## config.mk

```make
export PLATFORM = asap7
export DESIGN_NAME = fu_dispatch_flat
export DESIGN_NICKNAME = d
export VERILOG_FILES = /design/src/rtl/fu_pkg.sv /design/src/rtl/fu_dispatch_if.sv /design/src/rtl/fu_dispatch.sv /design/src/flat_wrapper.sv
export SDC_FILE = /design/constraint.sdc
export NUM_CORES = 1
export LEC_CHECK = 0
export BUFFER_PORTS_ARGS = -buffer_cell BUFx2_ASAP7_75t_R
export CAP_MARGIN = 5
export CORE_ASPECT_RATIO = 1.5
export CORE_MARGIN = 1
export CORE_UTILIZATION = 42
export CORNER = TC
export CTS_BUF_LIST = BUFx4_ASAP7_75t_R
export DETAILED_ROUTE_END_ITERATION = 8
export MAX_ROUTING_LAYER = M5
export PLACE_DENSITY = 0.84
export SYNTH_ARGS = -nofsm -noshare
export SYNTH_HDL_FRONTEND = slang
export SYNTH_SLANG_ARGS = --single-unit
```

## constraint.sdc

```tcl
# times in ps, capacitances in fF
create_clock -name clk -period 290 [get_ports clk]
set_clock_uncertainty 5 [all_clocks]
set_input_delay 14.5 -clock clk [delete_from_list [all_inputs] [get_ports clk]]
set_output_delay 14.5 -clock clk [all_outputs]
set_load 1 [all_outputs]
```

## src/rtl/fu_pkg.sv

```systemverilog
// Shared opcodes, FSM state encoding and the op-to-unit decode for the FU dispatcher.
package fu_pkg;

    localparam logic [3:0] OP_ALU0    = 4'd0;
    localparam logic [3:0] OP_ALU7    = 4'd7;
    localparam logic [3:0] OP_FADD    = 4'd8;
    localparam logic [3:0] OP_FSUB    = 4'd9;
    localparam logic [3:0] OP_FMUL    = 4'd10;
    localparam logic [3:0] OP_FDIV    = 4'd11;
    localparam logic [3:0] OP_F2I     = 4'd12;
    localparam logic [3:0] OP_I2FU    = 4'd13;
    localparam logic [3:0] OP_I2FS    = 4'd14;
    localparam logic [3:0] OP_ILLEGAL = 4'd15;

    localparam int TIMEOUT_DEF = 63;

    // Bit positions in the one-hot unit select vector.
    localparam int U_ALU  = 0;
    localparam int U_FAS  = 1;
    localparam int U_FMUL = 2;
    localparam int U_FDIV = 3;
    localparam int U_F2I  = 4;
    localparam int U_I2F  = 5;

    typedef enum logic [1:0] {
        ST_IDLE  = 2'd0,
        ST_ISSUE = 2'd1,
        ST_DONE  = 2'd2
    } state_t;

    // Illegal opcode selects no unit at all.
    function automatic logic [5:0] unit_sel(input logic [3:0] op);
        logic [5:0] s;
        s = 6'b0;
        case (op)
            OP_FADD, OP_FSUB: s[U_FAS]  = 1'b1;
            OP_FMUL:          s[U_FMUL] = 1'b1;
            OP_FDIV:          s[U_FDIV] = 1'b1;
            OP_F2I:           s[U_F2I]  = 1'b1;
            OP_I2FU, OP_I2FS: s[U_I2F]  = 1'b1;
            OP_ILLEGAL:       s = 6'b0;
            default:          s[U_ALU]  = 1'b1;
        endcase
        return s;
    endfunction

endpackage

```

## src/rtl/fu_dispatch_if.sv

```systemverilog
// Request/result handshake bundle between the dispatcher and its issuer/consumer.
interface fu_dispatch_if;
    import fu_pkg::*;

    logic        req_valid;
    logic        req_ready;
    logic [3:0]  req_op;
    logic [31:0] req_x1;
    logic [31:0] req_x2;
    logic        res_valid;
    logic        res_ready;
    logic [63:0] res_data;
    logic        res_err;

    modport slave (
        input  req_valid, req_op, req_x1, req_x2, res_ready,
        output req_ready, res_valid, res_data, res_err
    );

    modport master (
        output req_valid, req_op, req_x1, req_x2, res_ready,
        input  req_ready, res_valid, res_data, res_err
    );
endinterface

```

## src/rtl/fu_dispatch.sv

```systemverilog
// Issue/collect sequencer: one op at a time to one execution unit, result held until consumed.
// Latency: ALU add 3, f2i 3, illegal 1, otherwise unit cycles + 2; watchdog turns a hung unit into an error.
module fu_dispatch
    import fu_pkg::*;
#(
    parameter int TIMEOUT = TIMEOUT_DEF
) (
    input  logic        clk,
    input  logic        rst,
    fu_dispatch_if.slave bus,
    input  logic        flush,
    output logic [31:0] fu_x1,
    output logic [31:0] fu_x2,
    output logic        fu_hold,
    output logic        alu_en,
    output logic [2:0]  alu_mode,
    output logic        fas_en,
    output logic        fas_mode,
    output logic        fmul_en,
    output logic        fdiv_en,
    output logic        i2f_en,
    output logic        i2f_mode,
    input  logic [63:0] alu_y,
    input  logic        alu_cplt,
    input  logic [31:0] fas_y,
    input  logic        fas_cplt,
    input  logic [31:0] fmul_y,
    input  logic        fmul_cplt,
    input  logic [31:0] fdiv_y,
    input  logic        fdiv_cplt,
    input  logic [31:0] i2f_y,
    input  logic        i2f_cplt,
    input  logic [31:0] f2i_y
);

    localparam logic [5:0] TMO = 6'(TIMEOUT);

    state_t      state_q, state_d;
    logic [3:0]  op_q, op_d;
    logic [31:0] x1_q, x1_d, x2_q, x2_d;
    logic [5:0]  cnt_q, cnt_d;
    logic [63:0] res_data_q, res_data_d;
    logic        res_err_q, res_err_d;

    logic [5:0]  sel;
    logic [63:0] sel_y;
    logic        sel_cplt;
    logic        cplt_hit;

    always_ff @(posedge clk) begin
        if (rst) begin
            state_q    <= ST_IDLE;
            op_q       <= 4'd0;
            x1_q       <= 32'd0;
            x2_q       <= 32'd0;
            cnt_q      <= 6'd0;
            res_data_q <= 64'd0;
            res_err_q  <= 1'b0;
        end else begin
            state_q    <= state_d;
            op_q       <= op_d;
            x1_q       <= x1_d;
            x2_q       <= x2_d;
            cnt_q      <= cnt_d;
            res_data_q <= res_data_d;
            res_err_q  <= res_err_d;
        end
    end

    // f2i is combinational, so it "completes" on the first cycle stale completions are honoured.
    always_comb begin
        sel      = unit_sel(op_q);
        sel_y    = 64'd0;
        sel_cplt = 1'b0;
        if (sel[U_ALU])  begin sel_y = alu_y;            sel_cplt = alu_cplt;  end
        if (sel[U_FAS])  begin sel_y = {32'd0, fas_y};   sel_cplt = fas_cplt;  end
        if (sel[U_FMUL]) begin sel_y = {32'd0, fmul_y};  sel_cplt = fmul_cplt; end
        if (sel[U_FDIV]) begin sel_y = {32'd0, fdiv_y};  sel_cplt = fdiv_cplt; end
        if (sel[U_F2I])  begin sel_y = {32'd0, f2i_y};   sel_cplt = (cnt_q == 6'd1); end
        if (sel[U_I2F])  begin sel_y = {32'd0, i2f_y};   sel_cplt = i2f_cplt;  end
        cplt_hit = sel_cplt && (cnt_q != 6'd0);
    end

    always_comb begin
        state_d    = state_q;
        op_d       = op_q;
        x1_d       = x1_q;
        x2_d       = x2_q;
        cnt_d      = cnt_q;
        res_data_d = res_data_q;
        res_err_d  = res_err_q;
        case (state_q)
            ST_IDLE: begin
                if (bus.req_valid) begin
                    op_d  = bus.req_op;
                    x1_d  = bus.req_x1;
                    x2_d  = bus.req_x2;
                    cnt_d = 6'd0;
                    if (bus.req_op == OP_ILLEGAL) begin
                        state_d    = ST_DONE;
                        res_data_d = 64'd0;
                        res_err_d  = 1'b1;
                    end else begin
                        state_d = ST_ISSUE;
                    end
                end
            end
            ST_ISSUE: begin
                if (flush) begin
                    state_d = ST_IDLE;
                end else if (cplt_hit) begin
                    state_d    = ST_DONE;
                    res_data_d = sel_y;
                    res_err_d  = 1'b0;
                end else if (cnt_q == TMO) begin
                    state_d    = ST_DONE;
                    res_data_d = 64'd0;
                    res_err_d  = 1'b1;
                end else begin
                    cnt_d = cnt_q + 6'd1;
                end
            end
            ST_DONE: begin
                if (bus.res_ready) state_d = ST_IDLE;
            end
            default: state_d = ST_IDLE;
        endcase
    end

    // Enables exist only in ISSUE, so every unit sees a low enable between ops.
    always_comb begin
        logic [5:0] en;
        en       = (state_q == ST_ISSUE) ? sel : 6'b0;
        alu_en   = en[U_ALU];
        fas_en   = en[U_FAS];
        fmul_en  = en[U_FMUL];
        fdiv_en  = en[U_FDIV];
        i2f_en   = en[U_I2F];
        alu_mode = op_q[2:0];
        fas_mode = (op_q == OP_FSUB);
        i2f_mode = (op_q == OP_I2FS);
        fu_hold  = (state_q == ST_ISSUE);
        fu_x1    = x1_q;
        fu_x2    = x2_q;
    end

    assign bus.req_ready = (state_q == ST_IDLE);
    assign bus.res_valid = (state_q == ST_DONE);
    assign bus.res_data  = res_data_q;
    assign bus.res_err   = res_err_q;

endmodule

```

## src/flat_wrapper.sv

```systemverilog
// flat-port wrapper written by rule: the top's interface ports become plain ports
module fu_dispatch_flat import fu_pkg::*;
#(
    parameter int TIMEOUT = TIMEOUT_DEF
)
  (clk, rst, flush, fu_x1, fu_x2, fu_hold, alu_en, alu_mode, fas_en, fas_mode, fmul_en, fdiv_en, i2f_en, i2f_mode, alu_y, alu_cplt, fas_y, fas_cplt, fmul_y, fmul_cplt, fdiv_y, fdiv_cplt, i2f_y, i2f_cplt, f2i_y, bus_req_valid, bus_req_op, bus_req_x1, bus_req_x2, bus_res_ready, bus_req_ready, bus_res_valid, bus_res_data, bus_res_err);
  fu_dispatch_if bus_i ();
  input  logic clk;
  input  logic rst;
  input  logic flush;
  output logic [31:0] fu_x1;
  output logic [31:0] fu_x2;
  output logic fu_hold;
  output logic alu_en;
  output logic [2:0] alu_mode;
  output logic fas_en;
  output logic fas_mode;
  output logic fmul_en;
  output logic fdiv_en;
  output logic i2f_en;
  output logic i2f_mode;
  input  logic [63:0] alu_y;
  input  logic alu_cplt;
  input  logic [31:0] fas_y;
  input  logic fas_cplt;
  input  logic [31:0] fmul_y;
  input  logic fmul_cplt;
  input  logic [31:0] fdiv_y;
  input  logic fdiv_cplt;
  input  logic [31:0] i2f_y;
  input  logic i2f_cplt;
  input  logic [31:0] f2i_y;
  input wire logic [$bits(bus_i.req_valid)-1:0] bus_req_valid;
  input wire logic [$bits(bus_i.req_op)-1:0] bus_req_op;
  input wire logic [$bits(bus_i.req_x1)-1:0] bus_req_x1;
  input wire logic [$bits(bus_i.req_x2)-1:0] bus_req_x2;
  input wire logic [$bits(bus_i.res_ready)-1:0] bus_res_ready;
  output wire logic [$bits(bus_i.req_ready)-1:0] bus_req_ready;
  output wire logic [$bits(bus_i.res_valid)-1:0] bus_res_valid;
  output wire logic [$bits(bus_i.res_data)-1:0] bus_res_data;
  output wire logic [$bits(bus_i.res_err)-1:0] bus_res_err;
  assign bus_i.req_valid = bus_req_valid;
  assign bus_i.req_op = bus_req_op;
  assign bus_i.req_x1 = bus_req_x1;
  assign bus_i.req_x2 = bus_req_x2;
  assign bus_i.res_ready = bus_res_ready;
  assign bus_req_ready = bus_i.req_ready;
  assign bus_res_valid = bus_i.res_valid;
  assign bus_res_data = bus_i.res_data;
  assign bus_res_err = bus_i.res_err;
  fu_dispatch #(.TIMEOUT(TIMEOUT)) u_core (.clk(clk), .rst(rst), .bus(bus_i), .flush(flush), .fu_x1(fu_x1), .fu_x2(fu_x2), .fu_hold(fu_hold), .alu_en(alu_en), .alu_mode(alu_mode), .fas_en(fas_en), .fas_mode(fas_mode), .fmul_en(fmul_en), .fdiv_en(fdiv_en), .i2f_en(i2f_en), .i2f_mode(i2f_mode), .alu_y(alu_y), .alu_cplt(alu_cplt), .fas_y(fas_y), .fas_cplt(fas_cplt), .fmul_y(fmul_y), .fmul_cplt(fmul_cplt), .fdiv_y(fdiv_y), .fdiv_cplt(fdiv_cplt), .i2f_y(i2f_y), .i2f_cplt(i2f_cplt), .f2i_y(f2i_y));
endmodule
```

* After elaboration in Yosys (flattened, before gate mapping)
Cells that the tools add are included.
W data, S select, Z words.
** Cells by class
- $add $sub $neg :: 1
- $mul :: 0
- Divide/modulo/power cells :: 0
- Order comparisons :: 0
- Eq/ne operators :: 21
- Shifts and indexed selects :: 0
- Mux-type cells :: 43
- Bitwise operators :: 0
- Reduce and logical (&&, ||, !) cells :: 11
** Operators with widths (count)
- $mux W64 :: 11
- $pmux W64 S2 :: 1
- $eq A4 B4 Y1 const B :: 9
- $mux W6 :: 5
- $mux W1 :: 17
- $mux W2 :: 6
- $pmux W6 S2 :: 1
- $ne A2 B2 Y1 const B :: 5
- $reduce_and A5 Y1 :: 2
- $reduce_or A8 Y1 :: 1
- $add A6 B1 Y6 const B :: 1
- $eq A6 B1 Y1 const B :: 1
- $eq A6 B6 Y1 const B :: 1
- $pmux W2 S3 :: 1
- $reduce_bool A6 Y1 :: 1
- $ne A4 B2 Y1 const B :: 1
- $reduce_or A2 Y1 :: 2
- $ne A3 B1 Y1 const B :: 1
- $reduce_and A3 Y1 :: 1
- $eq A2 B1 Y1 const B :: 1
- $eq A2 B2 Y1 const B :: 1
- $logic_not A2 Y1 :: 1
- $ne A2 B1 Y1 const B :: 1
- $pmux W1 S2 :: 1
- 3 further kinds :: 3
** Storage, ports and cells
- Register bits after elaboration :: 141
- Latch bits :: 0
- RAM bits :: 0
- Bits in read-only memories :: 0
- Word-level logic and storage cells :: 83
- Memories :: 0

* Longest topological paths before layout
- Depth after elaboration :: 12
- Mapped depth :: 10
- Depth with buffers taken out :: 6

* Worst setup path before layout
Ideal clock, no wire load.
- Path kind :: register to register
- Start point :: reg u_core.cnt_q[1]
- End point :: reg u_core.res_data_q[56], in the netlist u_core.bus.res_data[56]
- Library setup time :: 20.5 ps
- Data arrival time :: 297.2 ps
- Data required time :: 264.5 ps
- Path slack :: -32.6 ps
- Cell stages (with the launch flop) :: 9
- Path buffers :: 2
- Period minus slack after synthesis :: 322.6 ps
- Cells stage by stage :: DFFHQNx1 AND5x1 AO32x1 OR3x1 AO31x2 AO21x2 BUFx6f BUFx6f AO32x1
** Between the ends
- Longest elaborated chain between the ends :: 7
- Elaborated cells between the ends (all ways) :: 11
- Those cells by class :: 3 x eq/ne; 5 x mux; 3 x reduce/logical
** Ends and longest elaborated chain
- from (decl) :: line fu_dispatch.sv:41 : logic [5:0] cnt_q, cnt_d;
- from (signal assigned) :: line fu_dispatch.sv:64 : cnt_q <= cnt_d;
- $eq A6 B1 Y1 :: line fu_dispatch.sv:79 : if (sel[U_F2I]) begin sel_y = {32'd0, f2i_y}; sel_cplt = (cnt_q == 6'd1); end
- $mux W1 :: line fu_dispatch.sv:79
- $mux W1 :: line fu_dispatch.sv:80 : if (sel[U_I2F]) begin sel_y = {32'd0, i2f_y}; sel_cplt = i2f_cplt; end
- $logic_and A1 B1 Y1 :: line fu_dispatch.sv:81 : cplt_hit = sel_cplt && (cnt_q != 6'd0);
- $mux W64 :: line fu_dispatch.sv:111 : end else if (cplt_hit) begin
- $mux W64 :: line fu_dispatch.sv:109 : if (flush) begin
- $pmux W64 S2 :: line fu_dispatch.sv:92 : case (state_q)
- to (signal assigned) :: line fu_dispatch.sv:65 : res_data_q <= res_data_d;
- to (decl) :: line fu_dispatch.sv:42 : logic [63:0] res_data_q, res_data_d;
Parallel ways exist; a longest one is shown, timed or not. The select of a mux whose other input is x is not followed.
A chain may end at the register's enable or synchronous reset.

* Worst setup path after layout
- Start point :: reg u_core.cnt_q[3]
- End point :: reg u_core.res_data_q[8], in the netlist u_core.bus.res_data[8]
Same word-level chain as after synthesis.

==> reports/metrics.cfg <==
[yosys]
syn-cell-area_um2=96.96
syn_inst=731
ys_types=30
synth_seq_cells=141
synth_nets=1033
syn_area_per_cell_um2=0.1326
yosys_warnings=1
ys_seq_area_share_pct=42.41

[sta]
hold_viol_final=0
period_needed_ps=309.0
period_share_pct=106.6
worst_pin_slew_ps=170.5
fmax_ghz=3.236
setup_ws_ps=-19.02
setup_viol=67
slew_headroom_pct=46.73
grt_setup_unrepaired=true
maxSlewViolCount=0

[power]
leakagePower_nw=165.9
power.share.clock_pct=22.7
p_switching_uw=472.4
power.total_mw=1.566
seqPwrFrac_pct=41.4
switching_share_pct=30.17
pwr-share-comb_pct=35.9
powerDensity_nw_per_um2=9162
internal_power_mw=1.093
vdd_drop_max_uv=4044

[final_layout]
nNetsFinal=1929
layout-drive-gt1-share_pct=75.85
final.fill_count=880
antenna_cells=0
area_growth_pct=76.26
final_util_pct=75.27

[critical_path]
crit_chain=AND5x2 > AO32x1 > OR3x1 > AO31x2 > AO21x2 > BUFx12f > AO32x1
critPathMostFrequentCell=AO32x1
slowest_stage=DFFHQNx1
critPathLaunchType=flop
cp.arrival_ps=373
critPathMaxStageDelay_ps=60
required_ps=354
cp_max_fo=28
end_kind=flop
path_class=reg2reg

[routing]
antenna_left=0
wirelength_um=4322
drc=0
drt-initial-drc-count=373
firstDrtPassIters=4
via_per_inst=6.890
routed-via-count=12240
wl_per_cell_um=2.434

[status]
violations=setup timing
outcome=finished with violations

[clocking]
cts_sinks=141
htreeDepth=4
cts_tree=built
ctsLongestPathBuffers=2
path_clk_slew_ps=26
worstSkewPairLatency_ps=75
root_buffer=BUFx4
cts_buffers=17

[global_routing]
grt_most_used_layer=M3
use_m4_pct=6.783
grtUsagem2_pct=27.22
grt_pass1_wl_um=5516
grt_pass1_vias=10590
grt_use_total_pct=19.14
grt_max_degree=104
m3_usage_pct=29.97
grt_overflow=0

[floorplan]
die_w_um=14.41
start_util_pct=42.70
core_area_um2=227.0
die_y_um=20.61
io-pin-count=444
die_area_um2=296.9
fp-row-count=68

[placed_design]
globalplace.congestion=0.6980
place_ws_ps=-22.79
hpwl_um=2511
numPortBuffers=443

[job]
drv_cap=0

[worst_hold_path]
hold_class=in2reg

[power groups by stage]
stage	logic [mW]	registers (mW)	clock network, mW
finish	0.562	0.648	0.356
global route	0.579	0.650	0.372
CTS	0.494	0.648	0.359
detailed placement	0.418	0.673	0
global placement	0.416	0.672	0
floorplan	0.276	0.669	0
[cell usage in the layout, fill, tap and decap left out, drive strengths merged]
cell type / count
AND3: 15
AO21: 6
AO22: 5
OA31: 2
NOR2: 4
OR3: 5
XOR2: 1
AOI22: 1
AND2: 13
OR2: 100
OA21: 3
OR4: 4
NAND2: 2
AO31: 2
AND5: 1
INV: 161
AO32: 68
NOR3: 2
DFFHQN: 141
CKINVDC: 1
BUF: 963
AO222: 64
NAND3: 2
OA211: 69
AOI21: 2
AOI211: 2
AND4: 1
[what timing repair did]
| item | in CTS | in global routing |
|---|---|---|
| hold buffers | 268 | 169 |
| cloned | 1 | 1 |
| setup endpoints to repair | 71 | 77 |
| setup buffers | 11 | 6 |
| resized for setup | 20 | 17 |
| hold endpoints to repair | 139 | 57 |
| pin swaps | 3 | 9 |
[per-stage QoR]
stage | cell area (um^2) | setup TNS [ps] | cells | hold WS [ps]
after floorplan | 97.02 | -1619 | 731 | 16.46
after global placement | 132.5 | -1060 | 1288 | 33.10
after detailed placement | 132.5 | -1293 | 1288 | 33.33
after CTS | 157.0 | -731.7 | 1600 | -17.41
after global routing | 170.9 | -1471 | 1776 | -0.2808
final | 170.9 | -961.3 | 1776 | 4.838
[sequential cells by signal, indices dropped and copies added, names as in the netlist]
register	count
u_core.bus.res_data	64
u_core.bus.res_err	1
u_core.cnt_q	6
u_core.fu_x1	32
u_core.fu_x2	32
u_core.op_q	4
u_core.state_q	2
[cells in the mapped netlist]
master / instances / share of area [%]
AND4x1: 1 / 0.11
BUFx2: 61 / 4.6
AND5x1: 1 / 0.12
AO22x1: 5 / 0.68
NOR2x1: 4 / 0.36
XOR2x2: 1 / 0.17
OR3x1: 5 / 0.45
AOI21x1: 2 / 0.24
NAND3x1: 2 / 0.33
NAND2x1: 2 / 0.18
AOI22x1: 1 / 0.15
AO31x2: 2 / 0.48
BUFx6f: 6 / 0.90
AO222x2: 64 / 12
AND2x2: 13 / 1.2
AOI211x1: 2 / 0.36
OA21x2: 3 / 0.32
AO21x2: 1 / 0.11
AO21x1: 5 / 0.45
NOR3x1: 2 / 0.33
DFFHQNx1: 141 / 42
OR4x1: 4 / 0.42
OA31x2: 2 / 0.45
AND3x1: 15 / 1.4
INVx2: 1 / 0.060
OA211x2: 69 / 8.3
OR2x2: 100 / 9.0
INVx1: 146 / 6.6
BUFx3: 2 / 0.18
AO32x1: 68 / 8.2
[metal layers]
layer	routed length, um	up-vias
M7	0	-
M6	0	0
M5	382	0
M4	674	365
M3	2091	1428
M2	1174	5994
M1	-	4449
[layout make-up]
cell class | count | area (um^2) | share of cell area, %
timing repair buffer | 946 | 71.46 | 41.81
inverter | 147 | 6.474 | 3.788
clock buffer | 17 | 1.735 | 1.015
clock inverter | 15 | 1.429 | 0.8361
multi-input combinational | 374 | 44.72 | 26.17
sequential | 141 | 41.12 | 24.06
tap | 136 | 3.966 | 2.321
[worst paths after layout]
kind                                    startpoint                      to  slack [ps]  cells past startpoint
worst max register to register     u_core.cnt_q[3]  u_core.bus.res_data[8]         -19                      7
worst max-delay path               u_core.cnt_q[3]  u_core.bus.res_data[8]         -19                      7
worst min-delay path                      fas_cplt      u_core.bus.res_err           5                      6
worst min register to register  u_core.bus.res_err      u_core.bus.res_err          56                      1
[critical path: cells and delay by family, from the launching register on]
kind | cells | cell delay [ps]
and+or+nand+nor | 2 | 71
AOI/OAI and AO/OA | 4 | 133
buffers and inverters | 1 | 26
DFF | 1 | 60
[kinds of logic (layout without fill, tap and decap cells)]
| logic type | count (synthesis) | in the layout | share of synthesized area, % |
|---|---|---|---|
| simple gates | 149 | 149 | 13.85 |
| flops | 141 | 141 | 42.41 |
| compound gates | 224 | 224 | 31.26 |
| xor+xnor | 1 | 1 | 0.1654 |
| buf+inv | 216 | 1125 | 12.32 |
Power figures use the tool's default switching activity.
